===== src/rtl/decode_ctl.sv =====
// decode_ctl -- LZS token decoder control FSM.
// Consumes a 13-bit look-ahead window from a bit unpacker and emits one
// literal or match token per strobe. Stream acknowledges are combinational;
// token, done and error outputs are registered.
// Optional feature: define DECODE_CTL_ERR_EN to add an output-byte counter
// and the sticky err flag; without it err is tied low.
module decode_ctl (
  input  logic        clk,
  input  logic        rst_n,
  input  logic        start,
  input  logic [12:0] stream_data,
  input  logic        stream_valid,
  output logic [3:0]  stream_width,
  output logic        stream_ack,
  input  logic        fo_full,
  output logic        tok_valid,
  output logic        tok_match,
  output logic [7:0]  tok_lit,
  output logic [10:0] tok_off,
  output logic [11:0] tok_len,
  output logic        busy,
  output logic        done,
  output logic        err
);

  typedef enum logic [2:0] {
    S_IDLE,
    S_TOKEN,
    S_LEN,
    S_LEN_EXT,
    S_PAD,
    S_DONE
  } state_t;

  localparam logic [12:0] LEN_MAX = 13'd4095;

  state_t      state;
  logic [2:0]  bitcnt;     // stream position modulo one byte
  logic [11:0] acc;        // extended-length accumulator
  logic [10:0] off_q;      // offset held until its length is decoded

  logic        emit_lit;
  logic        emit_match;
  logic [12:0] len_sum;    // one spare bit to detect overflow past 4095
  logic [11:0] len_val;
  logic        len_ovf;
  logic [12:0] acc_inc;
  logic [11:0] acc_sat;
  logic [3:0]  nib;

  assign nib     = stream_data[12:9];
  assign acc_inc = {1'b0, acc} + 13'd15;
  assign acc_sat = acc_inc[12] ? LEN_MAX[11:0] : acc_inc[11:0];
  assign len_ovf = len_sum[12];
  assign len_val = len_ovf ? LEN_MAX[11:0] : len_sum[11:0];
  assign busy    = (state != S_IDLE);

  // Decode the current window: how many bits to consume and whether a token is emitted.
  always_comb begin
    // NOTE: every output of this block gets a default first, so no path leaves it unassigned and no latch is inferred.
    stream_ack   = 1'b0;
    stream_width = 4'd0;
    emit_lit     = 1'b0;
    emit_match   = 1'b0;
    len_sum      = 13'd0;
    case (state)
      S_TOKEN: begin
        if (stream_valid) begin
          stream_width = 4'd9;
          if (!stream_data[12]) begin
            // Literal: the sink must have room for the token.
            stream_ack = !fo_full;
            emit_lit   = !fo_full;
          end else if (stream_data[11]) begin
            // Short offset or end marker, both 9 bits, never gated.
            stream_ack = 1'b1;
          end else begin
            // Long offset: 2-bit prefix plus 11-bit offset.
            stream_width = 4'd13;
            stream_ack   = 1'b1;
          end
        end
      end
      S_LEN: begin
        if (stream_valid) begin
          if (stream_data[12:11] != 2'b11) begin
            stream_width = 4'd2;
            len_sum      = 13'd2 + {11'd0, stream_data[12:11]};
            stream_ack   = !fo_full;
            emit_match   = !fo_full;
          end else if (stream_data[10:9] != 2'b11) begin
            stream_width = 4'd4;
            len_sum      = 13'd5 + {11'd0, stream_data[10:9]};
            stream_ack   = !fo_full;
            emit_match   = !fo_full;
          end else begin
            // 1111: start of an extended length, nothing emitted yet.
            stream_width = 4'd4;
            stream_ack   = 1'b1;
          end
        end
      end
      S_LEN_EXT: begin
        if (stream_valid) begin
          stream_width = 4'd4;
          if (nib == 4'hF) begin
            stream_ack = 1'b1;
          end else begin
            len_sum    = {1'b0, acc} + {9'd0, nib};
            stream_ack = !fo_full;
            emit_match = !fo_full;
          end
        end
      end
      S_PAD: begin
        // Skip to the next byte boundary; nothing to skip when already aligned.
        if (stream_valid && bitcnt != 3'd0) begin
          stream_width = 4'd8 - {1'b0, bitcnt};
          stream_ack   = 1'b1;
        end
      end
      default: ;
    endcase
  end

  // Main FSM with registered token, done and position state.
  always_ff @(posedge clk or negedge rst_n) begin
    if (!rst_n) begin
      state     <= S_IDLE;
      bitcnt    <= 3'd0;
      acc       <= 12'd0;
      off_q     <= 11'd0;
      tok_valid <= 1'b0;
      tok_match <= 1'b0;
      tok_lit   <= 8'd0;
      tok_off   <= 11'd0;
      tok_len   <= 12'd0;
      done      <= 1'b0;
    end else begin
      // NOTE: non-blocking assignments here so every register samples pre-edge values regardless of statement order.
      tok_valid <= 1'b0;
      done      <= 1'b0;

      // Widths are at most 13, so adding the low three bits is exact modulo 8.
      if (stream_ack) bitcnt <= bitcnt + stream_width[2:0];

      if (emit_lit) begin
        tok_valid <= 1'b1;
        tok_match <= 1'b0;
        tok_lit   <= stream_data[11:4];
      end
      if (emit_match) begin
        tok_valid <= 1'b1;
        tok_match <= 1'b1;
        tok_off   <= off_q;
        tok_len   <= len_val;
      end

      case (state)
        S_IDLE: begin
          if (start) begin
            state  <= S_TOKEN;
            bitcnt <= 3'd0;
            acc    <= 12'd0;
          end
        end
        S_TOKEN: begin
          if (stream_ack && stream_data[12]) begin
            if (stream_data[11]) begin
              if (stream_data[10:4] == 7'd0) begin
                state <= S_PAD;
              end else begin
                off_q <= {4'b0, stream_data[10:4]};
                state <= S_LEN;
              end
            end else begin
              off_q <= stream_data[10:0];
              state <= S_LEN;
            end
          end
        end
        S_LEN: begin
          if (stream_ack) begin
            if (stream_data[12:9] == 4'hF) begin
              acc   <= 12'd8;
              state <= S_LEN_EXT;
            end else begin
              state <= S_TOKEN;
            end
          end
        end
        S_LEN_EXT: begin
          if (stream_ack) begin
            if (nib == 4'hF) acc <= acc_sat;
            else             state <= S_TOKEN;
          end
        end
        S_PAD: begin
          if (bitcnt == 3'd0 || stream_ack) begin
            state <= S_DONE;
            done  <= 1'b1;
          end
        end
        S_DONE: begin
          state <= S_IDLE;
        end
        default: state <= S_IDLE;
      endcase
    end
  end

`ifdef DECODE_CTL_ERR_EN
  logic [10:0] byte_cnt;   // bytes produced so far, saturating at 2047
  logic        len_sat;    // extended length clamped during this match
  logic [12:0] byte_sum;

  assign byte_sum = {2'b0, byte_cnt} + (emit_match ? {1'b0, len_val} : 13'd1);

  // Track produced bytes and raise the sticky error on bad offsets or clamped lengths.
  always_ff @(posedge clk or negedge rst_n) begin
    if (!rst_n) begin
      byte_cnt <= 11'd0;
      len_sat  <= 1'b0;
      err      <= 1'b0;
    end else if (state == S_IDLE && start) begin
      byte_cnt <= 11'd0;
      len_sat  <= 1'b0;
      err      <= 1'b0;
    end else begin
      if (state == S_LEN && stream_ack) len_sat <= 1'b0;
      if (state == S_LEN_EXT && stream_ack && nib == 4'hF && acc_inc[12]) len_sat <= 1'b1;
      if (emit_lit || emit_match)
        byte_cnt <= (byte_sum > 13'd2047) ? 11'd2047 : byte_sum[10:0];
      if (emit_match && (off_q == 11'd0 || off_q > byte_cnt || len_sat || len_ovf))
        err <= 1'b1;
    end
  end
`else
  assign err = 1'b0;
`endif

endmodule


===== config.mk =====
export PLATFORM = asap7
export DESIGN_NAME = decode_ctl
export DESIGN_NICKNAME = d
export VERILOG_FILES = /design/src/rtl/decode_ctl.sv
export SDC_FILE = /design/constraint.sdc
export NUM_CORES = 1
export LEC_CHECK = 0
export ABC_AREA = 1
export BUFFER_PORTS_ARGS = -buffer_cell BUFx2_ASAP7_75t_R
export CAP_MARGIN = 10
export CORE_UTILIZATION = 60
export CORNER = TC
export CTS_BUF_LIST = BUFx8_ASAP7_75t_R
export CTS_CLUSTER_DIAMETER = 8
export DETAILED_ROUTE_END_ITERATION = 12
export HOLD_SLACK_MARGIN = 12.0
export MAX_ROUTING_LAYER = M5
export PLACE_DENSITY = 0.84
export SETUP_SLACK_MARGIN = 40.0
export SLEW_MARGIN = 25
export SYNTH_ARGS = -nofsm -noshare
export SYNTH_HDL_FRONTEND = slang
export SYNTH_SLANG_ARGS = --single-unit

===== constraint.sdc =====
# times in ps, capacitances in fF
create_clock -name clk -period 500 [get_ports clk]
set_clock_uncertainty 10 [all_clocks]
set_input_delay 100 -clock clk [delete_from_list [all_inputs] [get_ports clk]]
set_output_delay 100 -clock clk [all_outputs]
set_load 0.5 [all_outputs]

==> results of run 1 <==
-- metrics by stage --
step	cell area, um^2	setup slack, ps
after floorplan	62.7	131
after global placement	67.8	90.8
after detailed placement	67.8	80.8
after CTS	70.3	68.5
after global routing	70.3	57.3
final	70.3	66.8
-- cell usage after synthesis, drive strengths merged --
master / number / area, um^2
AOI21: 16 / 1.87
AND2: 15 / 1.31
OA22: 1 / 0.146
NAND2: 31 / 2.83
AND4: 4 / 0.408
AND5: 1 / 0.117
OAI21: 43 / 5.02
FA: 3 / 0.612
AND3: 9 / 0.904
OAI22: 3 / 0.437
OR4: 1 / 0.102
AO32: 1 / 0.117
DFFASRHQN: 63 / 23.9
NOR2: 61 / 5.45
NOR3: 4 / 0.642
TIELO: 1 / 0.0437
BUF: 19 / 1.62
TIEHI: 1 / 0.0437
AOI22: 3 / 0.437
XOR2: 9 / 1.44
AO21: 59 / 5.16
OR2: 1 / 0.0875
OA21: 9 / 0.919
INV: 91 / 4.04
NAND3: 9 / 1.57
OA211: 1 / 0.117
OR3: 7 / 0.612
-- per-layer routing --
metal	GRT usage (%)	vias up
M7	-	-
M6	-	0
M5	2.10	0
M4	2.28	39
M3	20.4	258
M2	23.0	2336
M1	-	1640
-- cell usage in the layout (no fill, tap or decap) --
cell type / n
AO32x1_ASAP7_75t_R: 1
BUFx3_ASAP7_75t_R: 6
OA21x2_ASAP7_75t_R: 9
INVx3_ASAP7_75t_R: 3
NOR3x1_ASAP7_75t_R: 4
AND3x1_ASAP7_75t_R: 8
INVx2_ASAP7_75t_R: 4
AND4x1_ASAP7_75t_R: 4
NAND2x1_ASAP7_75t_R: 29
DFFASRHQNx1_ASAP7_75t_R: 63
AND2x2_ASAP7_75t_R: 15
OAI22x1_ASAP7_75t_R: 3
NAND3x2_ASAP7_75t_R: 1
AND5x1_ASAP7_75t_R: 1
OR2x2_ASAP7_75t_R: 1
TIELOx1_ASAP7_75t_R: 1
AND3x4_ASAP7_75t_R: 1
OA211x2_ASAP7_75t_R: 1
OR3x1_ASAP7_75t_R: 7
FAx1_ASAP7_75t_R: 3
TIEHIx1_ASAP7_75t_R: 63
NOR2x2_ASAP7_75t_R: 2
OAI21x1_ASAP7_75t_R: 43
NOR2x1_ASAP7_75t_R: 59
NAND2x2_ASAP7_75t_R: 2
INVx1_ASAP7_75t_R: 87
OA22x2_ASAP7_75t_R: 1
XOR2x2_ASAP7_75t_R: 9
AOI21x1_ASAP7_75t_R: 16
NAND3x1_ASAP7_75t_R: 8
BUFx8_ASAP7_75t_R: 9
AOI22x1_ASAP7_75t_R: 3
AO21x1_ASAP7_75t_R: 59
CKINVDCx5p33_ASAP7_75t_R: 1
INVx6_ASAP7_75t_R: 3
BUFx2_ASAP7_75t_R: 57
OR4x1_ASAP7_75t_R: 1
-- kinds of logic (layout without fill, tap and decap cells) --
logic type	after synthesis	in the layout	synth area share [%]
simple gates	143	143	23.4
other cells	2	64	0.146
flops	63	63	39.8
xor+xnor	9	9	2.41
fa+ha+maj	3	3	1.02
buf+inv	110	170	9.44
compound gates	136	136	23.7
-- sequential cells by signal, indices dropped and copies added, names as in the netlist --
name       cells
acc           12
bitcnt         3
done           1
off_q         11
state          3
tok_len       12
tok_lit        8
tok_match      1
tok_off       11
tok_valid      1
-- cell type report --
class                   instances  area [um^2]  share of cell area [%]
inverters                      91         4.04                    5.75
well taps                      72         2.10                    2.99
clock inverters                 7        0.889                    1.27
clock buffers                   9         1.57                    2.24
tie cells                      64         2.80                    3.98
flip-flops and latches         63         23.9                    34.0
repair buffers                 63         4.68                    6.66
multi-input cells             291         30.3                    43.1
-- power groups by stage --
stage          Combinational [mW]  Clock, mW  Sequential, mW
5_1_grt                     0.391      0.143           0.267
3_3_place_gp                0.365          0           0.266
6_report                    0.371      0.137           0.263
2_1_floorplan               0.310          0           0.255
3_5_place_dp                0.370          0           0.266
4_1_cts                     0.373      0.138           0.263
-- critical path, delay by kind of cell (launching register included) --
kind            cells  cell delay (ps)
compound gates      1               22
buf+inv             3               80
flops               1               93
simple gates        2               74
-- path summary, 6_finish.rpt --
path | slack [ps] | endpoint | cells past startpoint
worst max-delay path | 67 | stream_width[0] | 6
worst min-delay path | 46 | tok_len[4]$_DFFE_PN0P_ | 1
worst max register to register | 89 | bitcnt[2]$_DFF_PN0_ | 12
worst min register to register | 46 | tok_len[4]$_DFFE_PN0P_ | 1
max in group asynchronous | 295 | tok_len[6]$_DFFE_PN0P_ | 2
min in group asynchronous | 67 | tok_lit[4]$_DFFE_PN0P_ | 1
==> results.txt, run 1 <==
sw power - 0.327 mW
Lkg Pwr - 47.6 nW
RSZ-0062 raised after global routing - false
sink count of the clock tree - 63
Max VDD drop - 0.00428 V
Worst Setup Start Kind - register
count of input and output buffers - 57
I/O Pins - 59
count of endpoints failing hold in the final timing report - 0
GR Util All Layers - 12.8%
drt via density - 6.47
number of violations of the max-capacitance limit - 0
largest net degree at the start of global routing - 41
standard cell with the maximum stage delay on the critical path - DFFASRHQNx1_ASAP7_75t_R
number of synthesized register bits - 63
Wirelength per Cell - 1.72 um
clock transition at the registers of the reported paths - 17 ps
total CTS buffers - 9
min-delay worst type - register to register
Pint - 0.445 mW
layout overhead on the synthesized area - 17.2%
post-detailed-routing wire length - 1130 um
Post CTS Setup Buffer Count - 0
clock latency of the later-clocked register in the worst-skew pair - 53 ps
Clock Power Share - 17.8%
# setup viols final - 0
worst hold path startpoint - tok_len[4]$_DFFE_PN0P_
post-detailed-route count of antenna-violating nets - 0
share of post-route cells with drive strength above 1 - 21.3%
Detail Route M3 WL - 575 um
ratio of total power to cell area - 11000 mW/mm^2
switching part of the total power - 42.3%
sum of internal, switching and leakage power - 0.772 mW
Routability Congestion - 0.591
M2 wire length - 409 um
GRT overflow - 0
delay of the slowest cell on the worst path - 93 ps
Filler Cells Inserted - 499
maximum clock frequency - 2.31 GHz
Logic pwr share - 48.1%
Netlist Area Pre-Place - 59.9 um^2
remaining design rule violation count - 0
critical path startpoint - state[0]$_DFFE_PN0P_
critical setup path kind - register to output port
Die Y - 12.0 um
post-layout utilization of the core - 72.8%
transition time at the pin with the least slew margin - 190 ps
root buffer cell - BUFx8_ASAP7_75t_R
number of synthesis warnings - 1
maximum net fanout on the critical path - 6
routed via count - 4273
placeable core region - 96.6 um^2
Post-Place Cells - 644
FP Rows - 36
time the final worst path needs with I/O delays and setup - 433 ps
H-tree depth - 3
sum of negative setup slack - 0 ps
data arrival time of the critical path - 323 ps
initial core utilization - 62.1%
top routing layer used - M5
clock tree from TritonCTS - built
Max Buffers Root-to-Sink - 2
outcome - finished clean
crit path capture type - output port
Hold WS - 45.7 ps
number of gates given a new drive strength after cts - 0
Reg power frac - 34.1%
Final Slew Violations - 0
number of search-and-repair iterations in the first detailed-routing pass - 3
gate count of the mapped netlist - 466
global-route wire length before repair - 1890 um
Die Footprint - 144 um^2
vias in the first global route - 3937
Reg-to-Reg Start - state[0]$_DFFE_PN0P_
number of nets in the layout - 604
violation count after the first detailed-route iteration - 128
Critical Path, Cell by Cell - INVx2, NAND3x1, NOR2x1, AOI21x1, INVx1, BUFx2
Tcrit/Tclk final - 86.6%
antenna diode instance count - 0
non-filler cells, final - 660
total of hold buffers inserted after clock tree synthesis - 0
fraction of the yosys area taken by sequential cells - 39.8%
Cell variety after synth - 35
DP HPWL - 864 um
horizontal extent of the die - 12.0 um
synthesized area per cell - 0.129 um^2
M4 Routed Length - 118 um
worst slew margin relative to its limit - 40.5%
required time of the critical path - 390 ps
(Power assumes the default switching activity.)
==> run 2: changes to the inputs <==
--- a/config.mk
+++ b/config.mk
@@ -8,14 +8,14 @@
 export ABC_AREA = 1
 export BUFFER_PORTS_ARGS = -buffer_cell BUFx2_ASAP7_75t_R
 export CAP_MARGIN = 10
-export CORE_UTILIZATION = 60
+export CORE_UTILIZATION = 65
 export CORNER = TC
 export CTS_BUF_LIST = BUFx8_ASAP7_75t_R
 export CTS_CLUSTER_DIAMETER = 8
 export DETAILED_ROUTE_END_ITERATION = 12
 export HOLD_SLACK_MARGIN = 12.0
 export MAX_ROUTING_LAYER = M5
-export PLACE_DENSITY = 0.84
+export PLACE_DENSITY = 0.89
 export SETUP_SLACK_MARGIN = 40.0
 export SLEW_MARGIN = 25
 export SYNTH_ARGS = -nofsm -noshare
==> constraint.sdc (replaced) <==
# times in ps, capacitances in fF
create_clock -name clk -period 523 [get_ports clk]
set_clock_uncertainty 10 [all_clocks]
set_input_delay 104.6 -clock clk [delete_from_list [all_inputs] [get_ports clk]]
set_output_delay 104.6 -clock clk [all_outputs]
set_load 0.5 [all_outputs]
==> results.txt, run 2 (synthesis gave the netlist of run 1 again) <==
outcome - finished clean
worst slew margin relative to its limit - 42.3% (+1.8 points)
global-route wire length before repair - 1920 um (+1.4%)
I/O Pins - 59 (unchanged)
layout overhead on the synthesized area - 16.2%
count of endpoints failing hold in the final timing report - 0 (unchanged)
root buffer cell - BUFx8_ASAP7_75t_R
standard cell with the maximum stage delay on the critical path - DFFASRHQNx1_ASAP7_75t_R
violation count after the first detailed-route iteration - 130 (+1.6%)
count of input and output buffers - 57 (unchanged)
Die Footprint - 135 um^2 (-6.4%)
remaining design rule violation count - 0 (unchanged)
crit path capture type - output port
sw power - 0.303 mW (-7.2%)
maximum net fanout on the critical path - 6 (unchanged)
total of hold buffers inserted after clock tree synthesis - 0 (unchanged)
post-layout utilization of the core - 77.1% (+4.3 points)
Final Slew Violations - 0 (unchanged)
highest-count cells in the layout ignoring fill and taps - INVx1_ASAP7_75t_R (88), DFFASRHQNx1_ASAP7_75t_R (63), TIEHIx1_ASAP7_75t_R (63), NOR2x1_ASAP7_75t_R (59), AO21x1_ASAP7_75t_R (59)
share of post-route cells with drive strength above 1 - 20.8% (-0.44 points)
drt via density - 6.50 (+0.33%)
total CTS buffers - 9 (unchanged)
Wirelength per Cell - 1.73 um (+1.1%)
GR Util All Layers - 14.0% (+1.2 points)
Tcrit/Tclk final - 83.9%
vias in the first global route - 4132 (+5.0%)
number of gates given a new drive strength after cts - 0 (unchanged)
sum of internal, switching and leakage power - 0.724 mW (-6.2%)
horizontal extent of the die - 11.6 um (-3.3%)
most common cell after layout, fill and taps aside - INVx1_ASAP7_75t_R
DP HPWL - 881 um (+2.0%)
initial core utilization - 66.4% (+4.3 points)
# setup viols final - 0 (unchanged)
FP Rows - 35 (-2.8%)
switching part of the total power - 41.9% (-0.44 points)
critical setup path kind - register to output port
Logic pwr share - 48.8% (+0.7 points)
largest net degree at the start of global routing - 34 (-17%)
Clock Power Share - 16.4% (-1.4 points)
post-detailed-routing wire length - 1140 um (+0.44%)
sink count of the clock tree - 63 (unchanged)
required time of the critical path - 408 ps (+18 ps)
transition time at the pin with the least slew margin - 185 ps (-5.66 ps)
Reg power frac - 34.8% (+0.7 points)
post-place setup slack - 90.1 ps (+9.34 ps)
maximum clock frequency - 2.28 GHz
post-detailed-route count of antenna-violating nets - 0 (unchanged)
data arrival time of the critical path - 324 ps (about the same)
Worst Setup Start Kind - register
Routability Congestion - 0.588 (-0.57%)
Pint - 0.421 mW (-5.5%)
placeable core region - 90.3 um^2 (-6.5%)
ratio of total power to cell area - 10400 mW/mm^2 (-5.3%)
clock tree from TritonCTS - built
Setup WS post-layout - 84.2 ps (+17.4 ps)
Die Y - 11.6 um (-3.3%)
clock transition at the registers of the reported paths - 15 ps (-2 ps)
number of nets in the layout - 602 (-0.33%)
min-delay worst type - register to register
delay of the slowest cell on the worst path - 94 ps (about the same)
routed via count - 4261 (-0.28%)
H-tree depth - 3 (unchanged)
Lkg Pwr - 47.0 nW (-1.4%)
time the final worst path needs with I/O delays and setup - 439 ps
Max Buffers Root-to-Sink - 2 (unchanged)
GRT overflow - 0 (unchanged)
RSZ-0062 raised after global routing - false
Post CTS Setup Buffer Count - 0 (unchanged)
Hold WS - 45.9 ps (+0.218 ps)
Critical Path, Cell by Cell - INVx2, NAND3x1, NOR3x1, NOR2x1, NAND2x1, BUFx2
clock latency of the later-clocked register in the worst-skew pair - 52 ps (about the same)
number of violations of the max-capacitance limit - 0 (unchanged)
number of search-and-repair iterations in the first detailed-routing pass - 6 (+3)
Max VDD drop - 0.00377 V (-12%)
antenna diode instance count - 0 (unchanged)
sum of negative setup slack - 0 ps (unchanged)
registers with the most flip-flops - acc x12, tok_len x12
run 2: changes by cell type in the layout (fill, tap and decap cells not counted):
cell,change
BUFx3_ASAP7_75t_R,-2
CKINVDCx5p33_ASAP7_75t_R,-1
INVx1_ASAP7_75t_R,+1
INVx2_ASAP7_75t_R,+3
INVx3_ASAP7_75t_R,-3
INVx4_ASAP7_75t_R,+3
INVx6_ASAP7_75t_R,-3
run 2: path summary, 6_finish.rpt:
path	start	to	slack, ps	cells past startpoint
setup / recovery	state[0]$_DFFE_PN0P_	stream_width[2]	84	6
hold / removal	tok_len[4]$_DFFE_PN0P_	tok_len[4]$_DFFE_PN0P_	46	1
setup reg to reg	state[0]$_DFFE_PN0P_	bitcnt[2]$_DFF_PN0_	110	12
hold reg to reg	tok_len[4]$_DFFE_PN0P_	tok_len[4]$_DFFE_PN0P_	46	1
max in group asynchronous	rst_n	bitcnt[1]$_DFF_PN0_	327	2
min in group asynchronous	rst_n	tok_off[6]$_DFFE_PN0P_	59	1
run 2: per-stage QoR:
stage,area [um^2],cells
final,69.6,656
after global routing,69.6,656
after CTS,69.6,656
after detailed placement,67.6,640
after global placement,67.6,640
after floorplan,62.7,528
run 2: layer usage:
metal	global-route usage, %	vias up	wire length [um]
M4	2.25	51	110
M2	24.0	2307	387
M1	-	1636	-
M5	2.69	0	32
M3	23.2	267	606
M6	-	0	0
M7	-	-	0
run 2: worst max-delay path: cells and delay by family (launching register included):
kind,cells,cell delay (ps)
and+or+nand+nor,4,116
DFF,1,94
buffers and inverters,2,60
run 2: power groups by stage:
stage	Clock (mW)	Combinational (mW)	Sequential, mW
floorplan	0	0.296	0.244
global placement	0	0.345	0.254
detailed placement	0	0.350	0.255
CTS	0.120	0.353	0.252
global route	0.125	0.371	0.255
finish	0.119	0.353	0.252
run 2: area by class of cell:
cell class | count | area [um^2]
Clock inverter | 7 | 0.481
Sequential cell | 63 | 23.9
Multi-Input combinational cell | 291 | 30.3
Tap cell | 70 | 2.04
Tie cell | 64 | 2.80
Clock buffer | 9 | 1.57
Timing Repair Buffer | 61 | 4.51
Fill cell | 437 | 20.7
Inverter | 91 | 4.04
